`config.mk`:
```
export PLATFORM = asap7
export DESIGN_NAME = llc_trace_issuer
export DESIGN_NICKNAME = d
export VERILOG_FILES = /design/src/rtl/llc_trace_issuer.sv
export SDC_FILE = /design/constraint.sdc
export NUM_CORES = 1
export LEC_CHECK = 0
export BUFFER_PORTS_ARGS = -buffer_cell BUFx2_ASAP7_75t_R
export CORE_MARGIN = 1
export CORE_UTILIZATION = 35
export CORNER = TC
export CTS_CLUSTER_DIAMETER = 30
export CTS_CLUSTER_SIZE = 28
export DETAILED_ROUTE_END_ITERATION = 7
export SKIP_LAST_GASP = 1
export SLEW_MARGIN = 20
export SYNTH_ARGS = -nofsm -noshare
export SYNTH_HDL_FRONTEND = slang
export SYNTH_SLANG_ARGS = --single-unit
```
`constraint.sdc`:
```
# times in ps, capacitances in fF
create_clock -name clk -period 470 [get_ports clk]
set_input_delay 70.5 -clock clk [delete_from_list [all_inputs] [get_ports clk]]
set_output_delay 70.5 -clock clk [all_outputs]
set_load 1 [all_outputs]
```
`src/rtl/llc_trace_issuer.sv`:
```
// llc_trace_issuer: buffers trace records and issues them to the LLC model as single-cycle strobes
// separated by NOP gaps, dropping illegal codes and keeping issue/drop statistics.
module llc_trace_issuer #(
   parameter int CMDSIZE    = 4,
   parameter int ADDR_BITS  = 32,
   parameter int DEPTH      = 8,
   parameter int GAP_CYCLES = 1
) (
   input  logic                   clk,
   input  logic                   rst,
   input  logic                   trc_valid,
   output logic                   trc_ready,
   input  logic [CMDSIZE-1:0]     trc_cmd,
   input  logic [ADDR_BITS-1:0]   trc_addr,
   input  logic                   trc_last,
   output logic [CMDSIZE-1:0]     command,
   output logic [ADDR_BITS-1:0]   address,
   output logic                   cmd_strobe,
   output logic [$clog2(DEPTH):0] fifo_count,
   output logic [31:0]            issued_cnt,
   output logic [31:0]            dropped_cnt,
   output logic                   done
);
   localparam int AW = $clog2(DEPTH);
   localparam int CW = AW + 1;
   localparam int GW = $clog2(GAP_CYCLES + 1);
   localparam logic [CMDSIZE-1:0] NOP = CMDSIZE'(7);
   typedef enum logic [1:0] {IDLE, ISSUE, GAP} state_t;
   state_t state, state_n;
   logic [CMDSIZE-1:0]   mem_cmd  [DEPTH];
   logic [ADDR_BITS-1:0] mem_addr [DEPTH];
   logic                 mem_last [DEPTH];
   logic [AW-1:0] wr_ptr, rd_ptr;
   logic [GW-1:0] gap_cnt;
   logic cur_last, drop_last, legal, accept, push, pop, empty, gap_end;
   assign trc_ready = fifo_count < CW'(DEPTH);
   always_comb begin
      legal   = trc_cmd <= CMDSIZE'(6) || trc_cmd == CMDSIZE'(8) || trc_cmd == CMDSIZE'(9);
      accept  = trc_valid && trc_ready;
      push    = accept && legal;
      empty   = fifo_count == '0;
      gap_end = state == GAP && gap_cnt == GW'(1);
      pop     = !empty && (state == IDLE || gap_end);
      state_n = pop ? ISSUE : state == ISSUE ? GAP : (state == GAP && !gap_end) ? GAP : IDLE;
   end
   always_ff @(posedge clk) begin
      if (rst) state <= IDLE;
      else state <= state_n;
   end
   always_ff @(posedge clk) begin
      if (push) begin
         mem_cmd[wr_ptr]  <= trc_cmd;
         mem_addr[wr_ptr] <= trc_addr;
         mem_last[wr_ptr] <= trc_last;
      end
   end
   always_ff @(posedge clk) begin
      if (rst) begin
         wr_ptr      <= '0;
         rd_ptr      <= '0;
         fifo_count  <= '0;
         command     <= NOP;
         address     <= '0;
         cmd_strobe  <= 1'b0;
         issued_cnt  <= '0;
         dropped_cnt <= '0;
         done        <= 1'b0;
         cur_last    <= 1'b0;
         drop_last   <= 1'b0;
         gap_cnt     <= '0;
      end else begin
         wr_ptr     <= wr_ptr + AW'(push);
         rd_ptr     <= rd_ptr + AW'(pop);
         fifo_count <= fifo_count + CW'(push) - CW'(pop);
         cmd_strobe <= pop;
         if (accept && !legal) dropped_cnt <= dropped_cnt + 32'd1;
         // An illegal last record never reaches the cache, so it completes once the issuer drains.
         if (accept && !legal && trc_last) drop_last <= 1'b1;
         if (pop) begin
            command    <= mem_cmd[rd_ptr];
            address    <= mem_addr[rd_ptr];
            cur_last   <= mem_last[rd_ptr];
            issued_cnt <= issued_cnt + 32'd1;
         end else if (state == ISSUE) begin
            command <= NOP;
            gap_cnt <= GW'(GAP_CYCLES);
         end
         if (state == GAP) gap_cnt <= gap_cnt - GW'(1);
         if ((gap_end && cur_last) || (drop_last && empty && state == IDLE)) done <= 1'b1;
      end
   end
endmodule

```
==> results.sh, run 1 <==
export IMPL_status="complete, no violations"
export IMPL_crit_cells=5
export IMPL_postCtsHoldBufs=0
export IMPL_drt_total_wl_um=5380
export IMPL_yosysSeqAreaShare=0.452
export IMPL_drt_iter0_drc=387
export IMPL_worst_pin_slew_ps=235
export IMPL_htree_levels=1
export IMPL_cts_setup_buffers=0
export IMPL_syn_instance_count=2080
export IMPL_clock_skew_ps=8.24
export IMPL_top_usage_layer="M2"
export IMPL_clk_latency_ps=89
export IMPL_setup_viol=0
export IMPL_grt_util_m2=0.182
export IMPL_grt_max_degree=141
export IMPL_cts_sinks=412
export IMPL_synth_xor_xnor_area_share=0.0145
export IMPL_leakage_uw=0.255
export IMPL_synth_seq_cells=412
export IMPL_r2r_slack_ps=85
export IMPL_via_per_inst=7.22
export IMPL_cts_resized=0
export IMPL_synth_fa_ha_area_frac=0.000769
export IMPL_antenna_cells=0
export IMPL_grt_first_pass_wirelength_um=8330
export IMPL_drc_errors=0
export IMPL_timing_final_crit_period_ps=385
export IMPL_cp_arrival_ps=464
export IMPL_core_um2=750
export IMPL_ys_types=34
export IMPL_pwr_share_clk=0.203
export IMPL_power_switching_uw=906
export IMPL_drive_above_1_share=0.241
export IMPL_synth_area_um2=266
export IMPL_slew_limit_headroom=0.264
export IMPL_cp_common_cell="OR5x1"
export IMPL_hold_path_class="input pin to register"
export IMPL_path_max_fanout=17
export IMPL_power_frac_seq=0.496
export IMPL_placed_area_um2=276
export IMPL_cts_buffer_depth=3
export IMPL_path_clk_slew_ps=23
export IMPL_synth_most_common_cell="DFFHQNx1"
export IMPL_avgSynthCellArea_um2=0.128
export IMPL_grt_overflow=0
export IMPL_period_share=0.819
export IMPL_reg2reg_to="issued_cnt[23]"
export IMPL_dieArea_um2=873
export IMPL_synthTopCellsByArea="DFFHQNx1 (45%), NAND2x1 (7.8%), NOR2x1 (7.7%)"
export IMPL_design_area_um2=282
export IMPL_synth_compound_area_frac=0.213
export IMPL_crit_path_end="issued_cnt[23]"
export IMPL_num_nets_final=2162
export IMPL_grt_use_total=0.0728
export IMPL_syn_nets=2121
export IMPL_grt_pass1_vias=15700
export IMPL_synth_comb_area_leader="simple AND/OR/NAND/NOR gates"
export IMPL_reg2reg_from="issued_cnt[0]"
export IMPL_reg2reg_depth=5
export IMPL_wl_per_cell_um=2.26
export IMPL_io_buffer_count=146
export IMPL_switching_share=0.304
export IMPL_min_path_cells=2
export IMPL_hold_violations=0
export IMPL_synthSimpleGateAreaFrac=0.235
export IMPL_irDropWorstVdd_mv=5.35
export IMPL_cp_top_family="simple AND/OR/NAND/NOR gates"
export IMPL_die_x_um=29.5
export IMPL_rsz0062_at_grt="no"
export IMPL_drv_cap=0
export IMPL_ys_warn_count=1
export IMPL_maxSlewViolCount=0
export IMPL_totalNegativeSetupSlack_ps=0
export IMPL_yosysTopAreaCell="DFFHQNx1"
export IMPL_max_stage_delay_ps=106
export IMPL_place_gp_congestion=0.533
export IMPL_worst_setup_path_start_kind="register"
export IMPL_cp_cell_sequence="OR4x1, OR5x1, OR5x1, XNOR2x2, AND2x2"
export IMPL_drtAntennaViolNets=0
export IMPL_m4_usage=0.0143
export IMPL_async_reset_ff_frac=0
export IMPL_synth_main_ff_cell="DFFHQNx1"
export IMPL_start_util=0.354
export IMPL_global_route_usage_m3=0.145
export IMPL_crit_type="register to register"
export IMPL_internal_power_uw=2070
export IMPL_fmax_mhz=2600
export IMPL_cts_tree="done"
export IMPL_syn_to_final_growth_pct=6.15
export IMPL_drtPass1Iterations=4
export IMPL_io_pin_count=147
export IMPL_synth_top_area_share=0.452
export IMPL_crit_buf_inv=0
export IMPL_powerDensity_nw_per_um2=10600
export IMPL_crit_path_end_kind="register"
export IMPL_root_buffer="BUFx8"
export IMPL_cts_buffers=18
export IMPL_die_height_um=29.5
export IMPL_p_comb_frac=0.302
export IMPL_synthTopCellsByCount="DFFHQNx1 (412), INVx1 (264), NAND2x1 (236), NOR2x1 (233), AO21x1 (232)"
export IMPL_dp_hpwl_um=3240
export IMPL_cp_startpoint="issued_cnt[0]"
export IMPL_core_rowCount=101
export IMPL_slowest_stage="OR5x1"
export IMPL_worstPathRequired_ps=549
export IMPL_vias=17195
[state kept, by name, summed over array words and instances, names as in the netlist]
signal,count
gap_cnt,1
wr_ptr,3
mem_addr,256
done,1
cur_last,1
drop_last,1
address,32
command,4
dropped_cnt,32
mem_cmd,32
rd_ptr,3
mem_last,8
fifo_count,4
state,2
issued_cnt,32
[worst min-delay path by stage]
stage	end	start	slack [ps]
after floorplan	mem_addr[2][0]	mem_addr[2][0]	64
after global placement	address[31]	address[31]	65
after detailed placement	address[31]	address[31]	64
after CTS	mem_addr[3][22]	trc_addr[22]	6
after global routing	mem_addr[3][7]	trc_addr[7]	6
final	mem_addr[1][7]	trc_addr[7]	11
[cells by family after synthesis]
logic type | Yosys count
simple gates | 691
xor+xnor | 24
flops | 412
fa+ha+maj | 1
compound gates | 544
buf+inv | 408
[cell usage in the layout, fill, tap and decap left out, types with 4 or more instances in the layout]
cell type,n
BUFx3,7
OAI21x1,33
NOR2x1,233
AO21x1,232
OR5x1,16
AND2x2,35
OA211x2,153
AOI21x1,4
AND3x1,37
OR2x2,16
NAND2x1,236
AND3x2,6
BUFx16f,16
OA21x2,80
AO22x1,33
OR3x1,35
BUFx2,152
BUFx6f,8
BUFx10,4
OR4x1,68
XNOR2x2,23
INVx1,262
DFFHQNx1,411
[power by group through the flow]
stage | combinational, µW | clock (µW) | sequential (µW)
after floorplan | 757 | 0 | 1500
after global placement | 898 | 0 | 1520
after detailed placement | 904 | 0 | 1520
after CTS | 909 | 614 | 1480
after global routing | 957 | 639 | 1490
final | 899 | 604 | 1480
[layer usage]
layer | share of wire | routed length (µm) | up-vias
M7 | 0 | 0 | -
M6 | 0 | 0 | 0
M5 | 0.030 | 161 | 0
M4 | 0.064 | 342 | 108
M3 | 0.47 | 2510 | 649
M2 | 0.44 | 2370 | 9503
M1 | - | - | 6935
[layout make-up]
type	instances	area (µm²)
fillers	3566	468
multi-input cells	1260	123
flip-flops and latches	412	120
repair buffers	165	13.2
inverters	264	11.6
well taps	253	7.38
clock buffers	25	6.09
clock inverters	1	0.321
[worst reg2reg max path, delay by kind of cell (launching register included)]
family           cells  stage delay [ps]
XOR/XNOR             1               47
flip-flops           1               68
AND/OR/NAND/NOR      4              260
[through the flow]
step | setup WS (ps) | power [µW] | hold slack, ps | instances | util
2_1_floorplan | 117 | 2260 | 64.3 | 2080 | -
3_3_place_gp | 83.9 | 2420 | 64.7 | 2354 | 0.368
3_5_place_dp | 79.8 | 2420 | 64.5 | 2354 | 0.368
4_1_cts | 84.8 | 3000 | 6.49 | 2380 | 0.376
5_1_grt | 71.6 | 3080 | 5.69 | 2380 | 0.376
6_report | 84.9 | 2980 | 11.4 | 2380 | 0.376
Power figures use the tool's default switching activity.
==> run 2, diff against run 1 <==
- clock period: 470 -> 350 ps (I/O delays scaled with it)
==> run 2 against run 1 <==
Compared with the run above:
- the flow now finishes with violations (negative setup slack)
- combinational power is 41% higher
- wire length grew 1.3%
- clock power rose by 34%
- critical endpoint is now address[9]
- first-iteration DRC count fell by 4.7%
- via count up 1.7%
- count of clock-buffer cells in the layout unchanged
- flip-flop and latch count is the same
- cell count up 3.9%
- global-route usage rose by 0.072 points
- critical path depth fell by 1
==> results.sh, run 2 (synthesis gave the netlist of run 1 again) <==
export IMPL_status="complete, but fails checks"
export IMPL_violations="negative setup slack"
export IMPL_root_buffer="BUFx8"
export IMPL_drtPass1Iterations=4
export IMPL_place_gp_congestion=0.540
export IMPL_io_buffer_count=146
export IMPL_path_max_fanout=140
export IMPL_powerDensity_nw_per_um2=13900
export IMPL_drt_iter0_drc=369
export IMPL_dpl_cell_count=2414
export IMPL_crit_type="register to register"
export IMPL_clk_latency_ps=91
export IMPL_r2r_slack_ps=-33
export IMPL_hp_start="trc_addr[22]"
export IMPL_cts_setup_buffers=0
export IMPL_drt_total_wl_um=5450
export IMPL_routed_wl_m3_um=2620
export IMPL_core_rowCount=101
export IMPL_grt_first_pass_wirelength_um=8430
export IMPL_period_share=1.09
export IMPL_syn_to_final_growth_pct=9.55
export IMPL_crit_path_end_kind="register"
export IMPL_design_area_um2=291
export IMPL_antenna_cells=0
export IMPL_grt_max_degree=141
export IMPL_cp_arrival_ps=465
export IMPL_dieArea_um2=873
export IMPL_start_util=0.354
export IMPL_grt_pass1_vias=16236
export IMPL_drv_cap=0
export IMPL_power_uw=4050
export IMPL_cts_tree="done"
export IMPL_timing_final_crit_period_ps=383
export IMPL_grt_use_total=0.0735
export IMPL_drive_above_1_share=0.273
export IMPL_dp_hpwl_um=3610
export IMPL_final_cell_count_no_fill=2474
export IMPL_irDropWorstVdd_mv=8.23
export IMPL_layout_common_cells="DFFHQNx1 (411), INVx1 (262), NAND2x1 (236), NOR2x1 (233), AO21x1 (232)"
export IMPL_min_path_cells=3
export IMPL_clock_skew_ps=8.56
export IMPL_die_x_um=29.5
export IMPL_cts_buffer_depth=3
export IMPL_largest_register="mem_addr"
export IMPL_drc_errors=0
export IMPL_worstPathRequired_ps=432
export IMPL_mostFrequentLayoutCell="DFFHQNx1"
export IMPL_reg2reg_depth=4
export IMPL_wl_per_cell_um=2.20
export IMPL_largest_reg_flops=256
export IMPL_m4_length_um=345
export IMPL_cts_buffers=18
export IMPL_cts_resized=0
export IMPL_postCtsHoldBufs=34
export IMPL_grt_overflow=0
export IMPL_reg2reg_from="rd_ptr[1]"
export IMPL_core_um2=750
export IMPL_slew_limit_headroom=0.00432
export IMPL_setup_viol=24
export IMPL_via_per_inst=7.07
export IMPL_leakage_uw=0.272
export IMPL_worst_pin_slew_ps=319
export IMPL_vias=17484
export IMPL_io_pin_count=147
export IMPL_htree_levels=1
export IMPL_wl_m2_um=2350
export IMPL_hold_violations=0
export IMPL_drtAntennaViolNets=0
export IMPL_setup_ws_ps=-32.7
export IMPL_maxSlewViolCount=0
export IMPL_fmax_mhz=2610
export IMPL_die_height_um=29.5
export IMPL_placed_area_um2=282
export IMPL_num_nets_final=2256
export IMPL_path_clk_slew_ps=20
export IMPL_rsz0062_at_grt="no"
export IMPL_worst_setup_path_start_kind="register"
export IMPL_reg2reg_to="address[9]"
export IMPL_holdPathEnd="mem_addr[7][22]"
export IMPL_pre_cts_slack_ps=16.6
export IMPL_hold_path_class="input pin to register"
export IMPL_cts_sinks=412
==> run 2: per-stage QoR <==
step           utilization  hold slack [ps]  TNS, ps
2_1_floorplan            -             60.7        0
4_1_cts              0.388             4.90        0
6_report             0.388             8.97     -600
5_1_grt              0.388             3.94        0
3_3_place_gp         0.376             64.4        0
3_5_place_dp         0.376             65.2        0
==> run 2: layer usage <==
layer / GRT usage / up-vias / part of all wire
M4: 0.0132 / 115 / 0.063
M2: 0.178 / 9614 / 0.43
M7: 0 / - / 0
M3: 0.153 / 632 / 0.48
M1: - / 7123 / -
M6: 0 / 0 / 0
M5: 0.0125 / 0 / 0.025
==> run 2: layout make-up <==
type / count / area (µm²)
Fill cell: 3597 / 459
Tap cell: 253 / 7.38
Clock inverter: 1 / 0.321
Sequential cell: 412 / 120
Timing Repair Buffer: 259 / 22.2
Clock buffer: 25 / 6.09
Inverter: 264 / 11.6
Multi-Input combinational cell: 1260 / 123
==> run 2: report_power, final <==
group | total [µW] | switching [µW] | internal [µW]
clock | 809 | 445 | 364
sequential | 1980 | 157 | 1820
combinational | 1270 | 621 | 646
==> run 2: worst max path at each step <==
| stage | slack [ps] | start | cells past startpoint | endpoint |
|---|---|---|---|---|
| after floorplan | 5 | fifo_count[1] | 9 | fifo_count[2] |
| after global placement | 20 | trc_cmd[2] | 8 | mem_addr[2][14] |
| after detailed placement | 17 | fifo_count[3] | 8 | fifo_count[2] |
| after CTS | 16 | rd_ptr[2] | 5 | address[30] |
| after global routing | 3 | rd_ptr[2] | 5 | address[30] |
| final | -33 | rd_ptr[1] | 4 | address[9] |
==> run 2: critical path, cell delays in order, from the launching register on <==
cell and delay (ps):
DFFHQNx3 81, BUFx24 41, OA211x2 86, OR4x1 41
AO22x1 28
